## config.mk

```make
export PLATFORM = ihp-sg13g2
export DESIGN_NAME = uart_rx_top
export DESIGN_NICKNAME = d
export VERILOG_FILES = /design/src/rtl/uart_rx_pkg.sv /design/src/rtl/uart_rx_sampler.sv /design/src/rtl/uart_rx_top.sv
export SDC_FILE = /design/constraint.sdc
export NUM_CORES = 1
export LEC_CHECK = 0
export BUFFER_PORTS_ARGS = -buffer_cell sg13g2_buf_2
export CORE_MARGIN = 20
export CORE_UTILIZATION = 65
export DETAILED_ROUTE_END_ITERATION = 6
export PLACE_DENSITY = 0.93
export SYNTH_ARGS = -nofsm -noshare
export SYNTH_HDL_FRONTEND = slang
export SYNTH_SLANG_ARGS = --single-unit
```

## constraint.sdc

```tcl
create_clock -name CLK -period 3.1 [get_ports CLK]
set_input_delay 0.31 -clock CLK [delete_from_list [all_inputs] [get_ports CLK]]
set_output_delay 0.31 -clock CLK [all_outputs]
set_load 0.02 [all_outputs]
```

## src/rtl/uart_rx_pkg.sv

```systemverilog
// Shared types and sample-window constants for the oversampling UART receiver.
package uart_rx_pkg;

    typedef enum logic [2:0] {
        ST_IDLE   = 3'd0,
        ST_START  = 3'd1,
        ST_DATA   = 3'd2,
        ST_PARITY = 3'd3,
        ST_STOP   = 3'd4
    } rx_state_e;

    // Offsets around the mid-bit count (Prescale/2) where the line is sampled and acted on.
    localparam logic [5:0] SMP_EARLY_OFS = 6'd1;
    localparam logic [5:0] SMP_LATE_OFS  = 6'd1;
    localparam logic [5:0] VOTE_OFS      = 6'd2;
    localparam logic [5:0] ACT_OFS       = 6'd3;

endpackage

```

## src/rtl/uart_rx_sampler.sv

```systemverilog
// Captures three line samples around mid-bit and registers their 2-of-3 majority.
module uart_rx_sampler
    import uart_rx_pkg::*;
(
    input  logic       clk,
    input  logic       rst,
    input  logic       rx_in,
    input  logic [5:0] edge_cnt,
    input  logic [5:0] mid,
    output logic       maj,
    output logic       bit_q
);

    logic [2:0] smp_q, smp_d;
    logic       bit_d;

    assign maj = (smp_q[0] & smp_q[1]) | (smp_q[0] & smp_q[2]) | (smp_q[1] & smp_q[2]);

    always_comb begin
        smp_d = smp_q;
        bit_d = bit_q;
        if (edge_cnt == mid - SMP_EARLY_OFS) smp_d[0] = rx_in;
        if (edge_cnt == mid)                 smp_d[1] = rx_in;
        if (edge_cnt == mid + SMP_LATE_OFS)  smp_d[2] = rx_in;
        if (edge_cnt == mid + VOTE_OFS)      bit_d    = maj;
    end

    always_ff @(posedge clk) begin
        if (rst) begin
            smp_q <= 3'b000;
            bit_q <= 1'b0;
        end else begin
            smp_q <= smp_d;
            bit_q <= bit_d;
        end
    end

endmodule

```

## src/rtl/uart_rx_top.sv

```systemverilog
// 8-bit UART receiver: oversampled frame FSM with optional parity and stop check.
//   state  | meaning
//   IDLE   | line idle, waiting for a low level
//   START  | confirming the start bit (high majority = glitch)
//   DATA   | shifting in 8 data bits LSB first
//   PARITY | checking the parity bit
//   STOP   | checking the stop bit, publishing the frame result
module uart_rx_top
    import uart_rx_pkg::*;
(
    input  logic       CLK,
    input  logic       RST,
    input  logic       PAR_TYP,
    input  logic       PAR_EN,
    input  logic [5:0] Prescale,
    input  logic       RX_IN,
    output logic [7:0] P_DATA,
    output logic       Data_valid,
    output logic       Parity_Error,
    output logic       Stop_Error
);

    rx_state_e  state_q, state_d;
    logic [5:0] edge_cnt_q, edge_cnt_d;
    logic [2:0] bit_cnt_q, bit_cnt_d;
    logic [7:0] shift_q, shift_d;
    logic [7:0] p_data_q, p_data_d;
    logic       par_en_q, par_en_d;
    logic       par_typ_q, par_typ_d;
    logic       par_flag_q, par_flag_d;
    logic       stop_flag_q, stop_flag_d;
    logic       dv_q, dv_d;
    logic       pe_q, pe_d;
    logic       se_q, se_d;

    logic [5:0] mid, last_edge, vote_pt, act_pt;
    logic       maj, bit_q;

    assign mid       = {1'b0, Prescale[5:1]};
    assign last_edge = Prescale - 6'd1;
    assign vote_pt   = mid + VOTE_OFS;
    assign act_pt    = mid + ACT_OFS;

    uart_rx_sampler u_sampler (
        .clk      (CLK),
        .rst      (RST),
        .rx_in    (RX_IN),
        .edge_cnt (edge_cnt_q),
        .mid      (mid),
        .maj      (maj),
        .bit_q    (bit_q)
    );

    always_comb begin
        state_d     = state_q;
        edge_cnt_d  = (edge_cnt_q == last_edge) ? 6'd0 : edge_cnt_q + 6'd1;
        bit_cnt_d   = bit_cnt_q;
        shift_d     = shift_q;
        p_data_d    = p_data_q;
        par_en_d    = par_en_q;
        par_typ_d   = par_typ_q;
        par_flag_d  = par_flag_q;
        stop_flag_d = stop_flag_q;
        dv_d        = dv_q;
        pe_d        = pe_q;
        se_d        = se_q;

        case (state_q)
            ST_IDLE: begin
                edge_cnt_d = 6'd0;
                bit_cnt_d  = 3'd0;
                if (!RX_IN) begin
                    state_d     = ST_START;
                    par_en_d    = PAR_EN;
                    par_typ_d   = PAR_TYP;
                    par_flag_d  = 1'b0;
                    stop_flag_d = 1'b0;
                    dv_d        = 1'b0;
                    pe_d        = 1'b0;
                    se_d        = 1'b0;
                end
            end
            ST_START: begin
                // Decide on the fresh vote so a glitch releases the FSM as early as possible.
                if (edge_cnt_q == vote_pt && maj) begin
                    state_d    = ST_IDLE;
                    edge_cnt_d = 6'd0;
                end else if (edge_cnt_q == last_edge) begin
                    state_d = ST_DATA;
                end
            end
            ST_DATA: begin
                if (edge_cnt_q == act_pt) shift_d = {bit_q, shift_q[7:1]};
                if (edge_cnt_q == last_edge) begin
                    bit_cnt_d = bit_cnt_q + 3'd1;
                    if (bit_cnt_q == 3'd7) state_d = par_en_q ? ST_PARITY : ST_STOP;
                end
            end
            ST_PARITY: begin
                if (edge_cnt_q == act_pt) par_flag_d = bit_q ^ (^shift_q) ^ par_typ_q;
                if (edge_cnt_q == last_edge) state_d = ST_STOP;
            end
            ST_STOP: begin
                if (edge_cnt_q == vote_pt) stop_flag_d = ~maj;
                // Leave mid-bit so a start bit immediately after the stop bit is still caught.
                if (edge_cnt_q == act_pt) begin
                    state_d    = ST_IDLE;
                    edge_cnt_d = 6'd0;
                    p_data_d   = shift_q;
                    pe_d       = par_flag_q;
                    se_d       = stop_flag_q;
                    dv_d       = ~par_flag_q & ~stop_flag_q;
                end
            end
            default: begin
                state_d    = ST_IDLE;
                edge_cnt_d = 6'd0;
            end
        endcase
    end

    always_ff @(posedge CLK) begin
        if (RST) begin
            state_q     <= ST_IDLE;
            edge_cnt_q  <= 6'd0;
            bit_cnt_q   <= 3'd0;
            shift_q     <= 8'h00;
            p_data_q    <= 8'h00;
            par_en_q    <= 1'b0;
            par_typ_q   <= 1'b0;
            par_flag_q  <= 1'b0;
            stop_flag_q <= 1'b0;
            dv_q        <= 1'b0;
            pe_q        <= 1'b0;
            se_q        <= 1'b0;
        end else begin
            state_q     <= state_d;
            edge_cnt_q  <= edge_cnt_d;
            bit_cnt_q   <= bit_cnt_d;
            shift_q     <= shift_d;
            p_data_q    <= p_data_d;
            par_en_q    <= par_en_d;
            par_typ_q   <= par_typ_d;
            par_flag_q  <= par_flag_d;
            stop_flag_q <= stop_flag_d;
            dv_q        <= dv_d;
            pe_q        <= pe_d;
            se_q        <= se_d;
        end
    end

    assign P_DATA       = p_data_q;
    assign Data_valid   = dv_q;
    assign Parity_Error = pe_q;
    assign Stop_Error   = se_q;

endmodule

```

# --- Yosys cells after proc, flatten, opt, wreduce, memory -nomap -nowiden ---
# Cells that the tools add are included.
totals:
  regBits: 39
  input_bits: 11
  output_inout_bits: 11
op_classes:
  n_addsub: 7
  n_eq_ne: 19
  n_mux: 26
  bitwise: 12
  n_reduce_logical: 15
op_table:
  columns: ["cell", "count"]
  rows:
  - ["equality test 6 bit", 5]
  - ["2-to-1 mux 3 bit", 9]
  - ["2-to-1 mux 6 bit", 3]
  - ["case mux 6 bit (3 select lines)", 1]
  - ["case mux 3 bit (5 select lines)", 1]
  - ["!= test 2 bit, second input constant", 7]
  - ["adder 5 x 2 -> 6 bit, second input constant", 2]
  - ["case mux 1 bit (2 select lines)", 5]
  - ["AND reduction 3 bit", 3]
  - ["AND reduction 2 bit", 4]
  - ["XOR reduction 8 bit", 1]
  - ["adder 5 x 1 -> 6 bit, second input constant", 1]
  - ["adder 6 x 1 -> 6 bit, second input constant", 1]
  - ["equality test 3 x 2 -> 1 bit, second input constant", 2]
  - ["equality test 3 bit, second input constant", 2]
  - ["equality test 6 x 5 -> 1 bit", 1]
  - ["2-to-1 mux 1 bit", 6]
  - ["case mux 3 bit (2 select lines)", 1]
  - ["AND reduction 6 bit", 1]
  - ["nonzero test 2 bit", 3]
  - ["subtractor 5 x 1 -> 6 bit, second input constant", 1]
  - ["subtractor 6 x 1 -> 6 bit, second input constant", 1]
  - ["bitwise AND 1 bit", 4]
  - ["NOT 1 bit", 4]
  - ["other kinds (8)", 10]

# --- Logic depth before layout (Yosys ltp) ---
# Gate-level depths: netlist of the first run.
logic_depth:
  depth_word: 6
  ltp_mapped: 11
  ltp_nobuf: 7

# --- Modules after synthesis ---
# A second synthesis of the first run with hierarchy kept.
hier_totals:
  hier_cells: 366
  hier_area_um2: 5325.2
modules_own_cells:
  columns: ["mod", "n_inst", "cells_each", "area_each_um2", "seq_area_each_um2"]
  rows:
  - ["uart_rx_top", 1, 283, 4272.9, 1714.6]
  - ["uart_rx_sampler", 1, 83, 1052.3, 196.0]

# --- Worst setup path after synthesis of the first run ---
# Ideal clock, no wire load.
synth_path:
  path_kind: "in2reg"
  startpoint: "input Prescale[4]"
  endpoint: "register edge_cnt_q[1]"
  setup_time_ns: 0.121
  arrival_time_ns: 1.383
  setup_slack_ns: 1.596
  path_stages: 10
  n_path_buf: 3
  cell_sequence: "buf_8 -> xnor2_1 -> and2_1 -> a221oi_1 -> nand3b_1 -> buf_4 -> a21oi_1 -> or4_1 -> buf_8 -> a21oi_2"
synth_via:
  elab_chain_cells: 5
synth_rtl:
  columns: ["item", "line", "text"]
  rows:
  - ["start: declaration", "uart_rx_top.sv:15", "input logic [5:0] Prescale,"]
  - ["subtractor 6 x 1 -> 6 bit / adder 5 x 2 -> 6 bit (equally long branches)", "uart_rx_top.sv:40, uart_rx_top.sv:41", null]
  - ["equality test 6 bit (on tied branches)", "uart_rx_top.sv:56, uart_rx_top.sv:85", null]
  - ["2-to-1 mux 6 bit / logical AND 1 bit (equally long branches)", "uart_rx_top.sv:56, uart_rx_top.sv:85", null]
  - ["2-to-1 mux 6 bit (on tied branches)", "uart_rx_top.sv:85, uart_rx_top.sv:106", null]
  - ["case mux 6 bit (3 select lines) *", "uart_rx_top.sv:68", "case (state_q)"]
  - ["end signal: assignment", "uart_rx_top.sv:138", "edge_cnt_q <= edge_cnt_d;"]
  - ["end: declaration", "uart_rx_top.sv:24", "logic [5:0] edge_cnt_q, edge_cnt_d;"]
# Every way passes the cells marked *; elsewhere a longest branch is shown, timed or not.
# A chain may end at the register's enable or synchronous reset.

# --- Final worst setup path of the first run ---
layout_path:
  startpoint: "register edge_cnt_q[3]"
  endpoint: "register pe_q (netlist: Parity_Error)"
layout_via:
  elab_chain_cells: 3
layout_rtl:
  columns: ["item", "line", "text"]
  rows:
  - ["equality test 6 bit", "uart_rx_top.sv:106", "if (edge_cnt_q == act_pt) begin"]
  - ["!= test 2 bit (no source line)", null, null]
  - ["AND reduction 3 bit (no source line)", null, null]
  - ["end signal: assignment", "uart_rx_top.sv:147", "pe_q <= pe_d;"]
  - ["end: declaration", "uart_rx_top.sv:33", "logic pe_q, pe_d;"]
# No other way between the ends.

==> metrics.csv, run 1 <==
metric;value;unit
RSZ-0062 raised after global routing;false;
Yosys reg bits;39;
detailed placement HPWL;6.453;mm
share of cells above drive strength 1;9.799;%
max-fanout violation count;0;
n_diodes;0;
setup TNS;0;ps
register area share after synthesis;39.40;%
minimum clock period;2059;ps
Post-Layout Cell Count;398;
Core ar.;0.007145;sq mm
maximum root-to-sink buffer count;2;
drt via density;6.023;
Synth Flop Type;dfrbpq_1;
nature of the critical path endpoint;flip-flop;
setup repair bufs after CTS;0;
setup slack after layout;1041;ps
Fin Hold WS;250.3;ps
Clock transition at path regs;40;ps
Clk Latency, worst-skew pair;220;ps
CP required;3200;ps
multi-input combinational cell area;0.002591;sq mm
final WL;8.090;mm
Routability Congestion;0.4842;
Critical Path AT;2160;ps
number of I/O pins;22;
startpoint types;flip-flop;
worst slack at placement;1004;ps
Cells after DPL;388;
Pre-Repair DR Iteration Count;4;
synthesized instance count;328;
Final Max Tran Viols;0;
tap cells;0;
critical path class;flip-flop to flip-flop;
critical path fanouts, max;8;
P per Cell Area;195.3;mW/mm^2
Max-slew headroom;85.53;%
Max IR drop VDD;2.709;mV
CTS tree;done;
Hold Path Depth;2;
Final Hold Viols;0;
Post-DRT Antenna Nets;0;
largest net degree at the start of global routing;9;
vias in the first global route;2309;
GRT Residual Overflow;0;
num rows;22;
Static Leak;136.0;nW
# port buffers;21;
CTS H-Tree Depth;3;
CTS Buf Count;9;
die width;126.4;um
Max Clock Skew;8.164;ps
Layout fillers;333;
first-pass GRT wire length;13.44;mm
Netlist cell types;34;
initial core utilization;67.88;%
Register Area;0.001911;sq mm
die area;0.01597;sq mm
Total GRT Usage;7.370;%
worst r2r path cells;9;
Setup-failing EPs final;0;
period utilization;66.43;%
post-CTS sizing;0;
Hold Path Class;input pin to flip-flop;
outcome;finished clean;
Sink Count;39;
Root Buffer;buf_4;
drc violations;0;
most frequent cells in the layout;dfrbpq_1 (39), tiehi (39), a21oi_1 (35);
wire length per cell;20.33;um
1st-iter DRT viols;176;
initial antenna violation count;0;
synth-to-layout area growth;9.802;%
hold_buf cts;0;
actual slew at the worst max-slew pin;362.7;ps
post-synthesis area per instance;14.79;sq um
Die Span Y;126.4;um
max_cap viols;0;
via count;2397;
synthesized cell area;0.004850;sq mm
Yosys warning count;1;
Final #Nets;410;
fmax;485.6;MHz
## cell type report
class | count | area share [%]
clock buffers | 9 | 2.453
flip-flops and latches | 39 | 35.88
multi-input cells | 257 | 48.65
tie cells | 39 | 5.315
clock inverters | 1 | 0.1022
inverters | 10 | 1.022
repair buffers | 43 | 6.576
## cell usage after synthesis (2+ instances only)
cell      count  area (sq um)
a21o_1        2         25.40
a21oi_1      35         317.5
a221oi_1      6         87.09
a22oi_1       6         65.09
and2_1        7         63.50
and4_1        2         29.03
buf_1         7         50.80
buf_2         4         36.29
buf_4         4         58.06
buf_8         6         141.5
dfrbpq_1     39          1911
inv_1        10         54.43
mux2_1        7         127.0
nand2_1      34         246.8
nand2b_1     19         172.4
nand3_1      13         117.9
nand3b_1      6         76.20
nand4_1       8         87.09
nor2_1       24         174.2
nor2_2        6         65.32
nor2b_1      15         136.1
nor3_1        5         45.36
nor4_1        2         21.77
o21ai_1      21         190.5
or2_1         4         36.29
or3_1         3         38.10
or4_1         3         43.55
xnor2_1      20         290.3
xor2_1        5         72.58
## per-layer routing
layer   wire length, um  global-route usage, %
Metal2             4416                  20.22
Metal3             3157                  10.13
Metal4              503                 0.5383
Metal5               14                      0
## state kept, by name, indices dropped and copies added, names as in the netlist
register	flops
Data_valid	1
P_DATA	8
Parity_Error	1
Stop_Error	1
bit_cnt_q	3
edge_cnt_q	6
par_en_q	1
par_flag_q	1
par_typ_q	1
shift_q	8
state_q	3
stop_flag_q	1
u_sampler.bit_q	1
u_sampler.smp_q	3
## worst max-delay path, stage by stage, from the launching register on
cell and delay [ps]:
dfrbpq_1 290, xnor2_1 330, and2_1 160, a221oi_1 80, nand3b_1 290, nor2b_2 190
buf_1 200, buf_1 190, nand3b_1 120, a21oi_1 80
## report_power, final
part | internal, mW | switching, mW | total (mW)
combinational | 0.0445 | 0.0753 | 0.120
clock | 0.107 | 0.111 | 0.218
sequential | 0.693 | 0.00874 | 0.702
## stage by stage
stage	utilization, %	area [sq um]	total power [mW]
2_1_floorplan	-	5126	0.8047
3_3_place_gp	72.63	5189	0.8234
3_5_place_dp	72.63	5189	0.8274
4_1_cts	74.53	5325	1.046
5_1_grt	74.53	5325	1.079
6_report	74.53	5325	1.040
## final timing paths
check / slack [ps] / startpoint / endpoint
max: 1040 / edge_cnt_q[3]$_SDFF_PP0_ / Parity_Error$_SDFFE_PP0P_
min: 250 / RST / u_sampler.smp_q[1]$_SDFFE_PP0P_
max reg2reg: 1040 / edge_cnt_q[3]$_SDFF_PP0_ / Parity_Error$_SDFFE_PP0P_
min reg2reg: 310 / u_sampler.smp_q[0]$_SDFFE_PP0P_ / u_sampler.smp_q[0]$_SDFFE_PP0P_
## cell families after synthesis
logic type,Yosys count,share of synthesized area (%)
AND/OR/NAND/NOR,154,28.88
AO/OA/AOI/OAI,71,14.44
flip-flops,39,39.40
buffers and inverters,31,7.034
XOR/XNOR,25,7.483
multiplexers,7,2.619
other,1,0.1497
Note: power is estimated with default switching activity, not from simulation.
==> inputs of run 2 (changes only) <==
--- a/config.mk
+++ b/config.mk
@@ -7,9 +7,9 @@
 export LEC_CHECK = 0
 export BUFFER_PORTS_ARGS = -buffer_cell sg13g2_buf_2
 export CORE_MARGIN = 20
-export CORE_UTILIZATION = 65
+export CORE_UTILIZATION = 61
 export DETAILED_ROUTE_END_ITERATION = 6
-export PLACE_DENSITY = 0.93
+export PLACE_DENSITY = 0.88
 export SYNTH_ARGS = -nofsm -noshare
 export SYNTH_HDL_FRONTEND = slang
 export SYNTH_SLANG_ARGS = --single-unit
==> constraint.sdc (replaced) <==
create_clock -name CLK -period 2.1 [get_ports CLK]
set_input_delay 0.21 -clock CLK [delete_from_list [all_inputs] [get_ports CLK]]
set_output_delay 0.21 -clock CLK [all_outputs]
set_load 0.02 [all_outputs]
==> metrics.csv, run 2 (synthesis results as in run 1) <==
metric;value;unit;change
hold_buf cts;0;;unchanged
Detail Route Metal4 WL;454;um;was 503 um
Static Leak;145.9;nW;was 136.0 nW
Final Max Tran Viols;0;;unchanged
Max-slew headroom;87.22;%;was 85.53%
# port buffers;21;;unchanged
tap cells;0;;unchanged
clock share of power;20.7;%;was 21.0%
share of cells above drive strength 1;9.799;%;unchanged
Comb pwr share;11.8;%;was 11.5%
wire length per cell;20.85;um;was 20.33 um
cell-by-cell trace of the critical path;xnor2_1 -> and2_1 -> a221oi_1 -> nand3b_1 -> nor2b_2 -> buf_1 -> nand3b_1 -> a21oi_1;;was xnor2_1 -> and2_1 -> a221oi_1 -> nand3b_1 -> nor2b_2 -> buf_1 -> buf_1 -> nand3b_1 -> a21oi_1
sequential power share;67.5;%;about the same
setup repair bufs after CTS;0;;unchanged
NetSw;289.5;uW;was 195.2 uW
fmax;575.4;MHz;was 485.6 MHz
Total GRT Usage;7.270;%;was 7.370%
via count;2449;;was 2,397
Die Span Y;129.2;um;was 126.4 um
Hold Path Class;input pin to flip-flop;;unchanged
setup TNS;0;ps;unchanged
num rows;22;;unchanged
CP max stage cell;xnor2_1;;unchanged
initial core utilization;65.68;%;was 67.88%
synth-to-layout area growth;9.802;%;unchanged
P per Cell Area;288.6;mW/mm^2;was 195.3 mW/mm^2
GRT Residual Overflow;0;;unchanged
RSZ-0062 raised after global routing;false;;unchanged
most frequent cells in the layout;dfrbpq_1 (39), tiehi (39), a21oi_1 (35);;unchanged
Fin Hold WS;163.9;ps;was 250.3 ps
n_diodes;0;;unchanged
Reg2Reg Setup Slack;360;ps;was 1040 ps
Power, Total;1.537;mW;was 1.040 mW
Sw Share;18.84;%;was 18.76%
period utilization;82.75;%;was 66.43%
drt via density;6.153;;was 6.023
Finished Cell Area;0.005325;sq mm;unchanged
setup slack after layout;362.2;ps;was 1041 ps
CP required;2200;ps;was 3200 ps
Max Clock Skew;6.315;ps;was 8.164 ps
max incr delay on CP;320;ps;was 330 ps
Core ar.;0.007385;sq mm;was 0.007145 sq mm
Max IR drop VDD;2.572;mV;was 2.709 mV
vias in the first global route;2450;;was 2,309
first-pass GRT wire length;13.84;mm;was 13.44 mm
Setup-failing EPs final;0;;unchanged
maximum root-to-sink buffer count;2;;unchanged
Register Area;0.001911;sq mm;unchanged
Cells after DPL;388;;unchanged
CTS Buf Count;9;;unchanged
number of I/O pins;22;;unchanged
minimum clock period;1738;ps;was 2059 ps
startpoint types;flip-flop;;unchanged
Layout fillers;383;;was 333
detailed placement HPWL;6.563;mm;was 6.453 mm
1st-iter DRT viols;208;;was 176
final WL;8.300;mm;was 8.090 mm
Clock transition at path regs;40;ps;about the same
Post-DRT Antenna Nets;0;;unchanged
max_cap viols;0;;unchanged
die width;129.2;um;was 126.4 um
Clk Latency, worst-skew pair;220;ps;about the same
worst slack at placement;359.9;ps;was 1004 ps
Final Hold Viols;0;;unchanged
Metal2 wire length;4.373;mm;was 4.416 mm
DP Area;0.005189;sq mm;unchanged
Routability Congestion;0.4807;;was 0.4842
Root Buffer;buf_4;;unchanged
internal cell power;1.247;mW;was 844.8 uW
Sink Count;39;;unchanged
initial antenna violation count;0;;unchanged
die area;0.01668;sq mm;was 0.01597 sq mm
Post-Layout Cell Count;398;;unchanged
routed wl Metal3;3.473;mm;was 3.157 mm
max-fanout violation count;0;;unchanged
drc violations;0;;unchanged
Final #Nets;410;;unchanged
multi-input combinational cell area;0.002591;sq mm;unchanged
CTS tree;done;;unchanged
Pre-Repair DR Iteration Count;4;;unchanged
post-CTS sizing;0;;unchanged
actual slew at the worst max-slew pin;320.4;ps;was 362.7 ps
outcome;finished clean;;unchanged
nature of the critical path endpoint;flip-flop;;unchanged
largest net degree at the start of global routing;9;;unchanged
critical path fanouts, max;8;;unchanged
fin util;72.11;%;was 74.53%
CTS H-Tree Depth;3;;unchanged
crit-path most repeated cell;nand3b_1;;
critical path class;flip-flop to flip-flop;;unchanged
Critical Path AT;1840;ps;was 2160 ps
## run 2: cell counts in the layout (fill, tap and decap cells not counted)
No cell type changed its count.
## run 2: cell type report
type	instances	area share (%)
multi-input cells	257	48.65
inverters	10	1.022
clock inverters	1	0.1022
clock buffers	9	2.453
repair buffers	43	6.576
tie cells	39	5.315
flip-flops and latches	39	35.88
## run 2: path summary, 6_finish.rpt
path,from,to,cells past startpoint
min,PAR_TYP,par_typ_q$_SDFFE_PP0P_,3
max,edge_cnt_q[3]$_SDFF_PP0_,Stop_Error$_SDFFE_PP0P_,8
max reg2reg,edge_cnt_q[3]$_SDFF_PP0_,Stop_Error$_SDFFE_PP0P_,8
min reg2reg,P_DATA[3]$_SDFFE_PP0P_,P_DATA[3]$_SDFFE_PP0P_,2
## run 2: power by group through the flow
stage               registers, mW  logic (mW)  clock network, mW
floorplan                    1.04       0.145                  0
detailed placement           1.05       0.175                  0
CTS                          1.04       0.175              0.329
global placement             1.05       0.168                  0
global route                 1.04       0.199              0.358
finish                       1.04       0.181              0.319
## run 2: worst max-delay path: cells and delay by family (launching register included)
kind	cells	cell delay, ps
simple gates	4	680
flops	1	280
compound gates	2	150
buf+inv	1	190
xor+xnor	1	320
## run 2: per-layer routing
metal,share of wire [%],GRT usage (%)
Metal5,0,0
Metal4,5.5,0.2865
Metal3,42,10.80
Metal2,53,19.03
==> inputs of run 3 (changes only) <==
==> constraint.sdc (replaced) <==
create_clock -name CLK -period 1.7 [get_ports CLK]
set_input_delay 0.17 -clock CLK [delete_from_list [all_inputs] [get_ports CLK]]
set_output_delay 0.17 -clock CLK [all_outputs]
set_load 0.02 [all_outputs]
==> metrics.csv, run 3 (synthesis results as in run 1) <==
metric;value;unit;change
outcome;finished clean;;unchanged
n_diodes;0;;unchanged
post-CTS sizing;0;;unchanged
detailed placement HPWL;6.841;mm;was 6.563 mm
fmax;645.3;MHz;was 575.4 MHz
first-pass GRT wire length;13.99;mm;was 13.84 mm
Die Span Y;129.2;um;unchanged
final WL;8.670;mm;was 8.300 mm
critical path class;flip-flop to flip-flop;;unchanged
drc violations;0;;unchanged
die area;0.01668;sq mm;unchanged
critical path fanouts, max;7;;was 8
wire length per cell;21.20;um;was 20.85 um
Post-DRT Antenna Nets;0;;unchanged
max_cap viols;0;;unchanged
Final Hold Viols;0;;unchanged
setup repair bufs after CTS;0;;unchanged
nature of the critical path endpoint;flip-flop;;unchanged
Power, Total;1.910;mW;was 1.537 mW
Critical Path AT;1660;ps;was 1840 ps
maximum root-to-sink buffer count;2;;unchanged
setup TNS;0;ps;unchanged
1st-iter DRT viols;145;;was 208
GRT Residual Overflow;0;;unchanged
Clk Latency, worst-skew pair;220;ps;about the same
P per Cell Area;351.9;mW/mm^2;was 288.6 mW/mm^2
Clock transition at path regs;40;ps;about the same
num rows;22;;unchanged
share of cells above drive strength 1;10.02;%;was 9.799%
tap cells;0;;unchanged
initial antenna violation count;0;;unchanged
minimum clock period;1550;ps;was 1738 ps
most frequent cells in the layout;dfrbpq_1 (39), tiehi (39), a21oi_1 (35);;unchanged
CP required;1810;ps;was 2200 ps
initial core utilization;65.68;%;unchanged
Static Leak;141.4;nW;was 145.9 nW
Total GRT Usage;7.407;%;was 7.270%
Sink Count;39;;unchanged
synth-to-layout area growth;11.93;%;was 9.802%
fin util;73.51;%;was 72.11%
vias in the first global route;2357;;was 2,450
CTS H-Tree Depth;3;;unchanged
Max-slew headroom;89.25;%;was 87.22%
actual slew at the worst max-slew pin;269.6;ps;was 320.4 ps
Finished Cell Area;0.005429;sq mm;was 0.005325 sq mm
Pre-Repair DR Iteration Count;4;;unchanged
max-fanout violation count;0;;unchanged
hold_buf cts;0;;unchanged
drt via density;6.049;;was 6.153
Max Clock Skew;3.623;ps;was 6.315 ps
Core ar.;0.007385;sq mm;unchanged
number of I/O pins;22;;unchanged
# port buffers;21;;unchanged
Max IR drop VDD;3.906;mV;was 2.572 mV
worst slack at placement;9.172;ps;was 359.9 ps
period utilization;91.16;%;was 82.75%
Layout fillers;367;;was 383
Metal2 wire length;4.636;mm;was 4.373 mm
Final Max Tran Viols;0;;unchanged
Reg2Reg Setup Slack;150;ps;was 360 ps
via count;2474;;was 2,449
CTS Buf Count;9;;unchanged
Root Buffer;buf_4;;unchanged
startpoint types;flip-flop;;unchanged
DP Area;0.005255;sq mm;was 0.005189 sq mm
Final #Nets;421;;was 410
Routability Congestion;0.5003;;was 0.4807
Detail Route Metal4 WL;529;um;was 454 um
routed wl Metal3;3.504;mm;was 3.473 mm
CTS tree;done;;unchanged
Hold Path Class;input pin to flip-flop;;unchanged
Setup-failing EPs final;0;;unchanged
largest net degree at the start of global routing;9;;unchanged
die width;129.2;um;unchanged
setup slack after layout;150.2;ps;was 362.2 ps
DR top layer;Metal4;;unchanged
run 3: cell types whose count changed in the layout (fill, tap and decap cells not counted), sizes merged:
cell  previous run  this run
buf             52        63
run 3: final cells by class:
class                      count  area (sq um)  area share (%)
sequential                    39          1911           35.19
inverter                      10         54.43           1.003
multi-input combinational    257          2591           47.73
clock buffer                   9         130.6           2.406
tie                           39         283.0           5.214
clock inverter                 1         5.443          0.1003
timing repair buffer          54         453.6           8.356
run 3: per-layer routing:
| metal | track usage, % | up-vias |
|---|---|---|
| Metal4 | 0.3152 | 0 |
| Metal3 | 10.62 | 93 |
| Metal2 | 19.86 | 1093 |
| Metal1 | - | 1288 |
| Metal5 | 0 | - |
run 3: final timing paths:
kind | endpoint | depth (start not counted) | start
max reg2reg | edge_cnt_q[2]$_SDFF_PP0_ | 8 | edge_cnt_q[4]$_SDFF_PP0_
min | bit_cnt_q[2]$_SDFFE_PP0P_ | 2 | RST
min reg2reg | P_DATA[6]$_SDFFE_PP0P_ | 2 | P_DATA[6]$_SDFFE_PP0P_
max | edge_cnt_q[2]$_SDFF_PP0_ | 8 | edge_cnt_q[4]$_SDFF_PP0_
run 3: stage by stage:
step / hold WS (ps) / instances
5_1_grt: 117.0 / 409
6_report: 122.6 / 409
3_5_place_dp: 298.2 / 397
2_1_floorplan: 275.8 / 366
3_3_place_gp: 292.4 / 397
4_1_cts: 115.3 / 407
run 3: critical path, cell delays in order (launching register included):
cell and delay (ps):
dfrbpq_1 270, xnor2_1 240, xnor2_1 110, a21oi_1 170, nand4_1 200, a221oi_1 190
or4_1 140, buf_8 90, nor2_2 30
run 3: report_power, final:
group	internal (mW)	switching, mW
Clock	0.196	0.202
Combinational	0.0887	0.144
Sequential	1.26	0.0169
Total	1.55	0.362
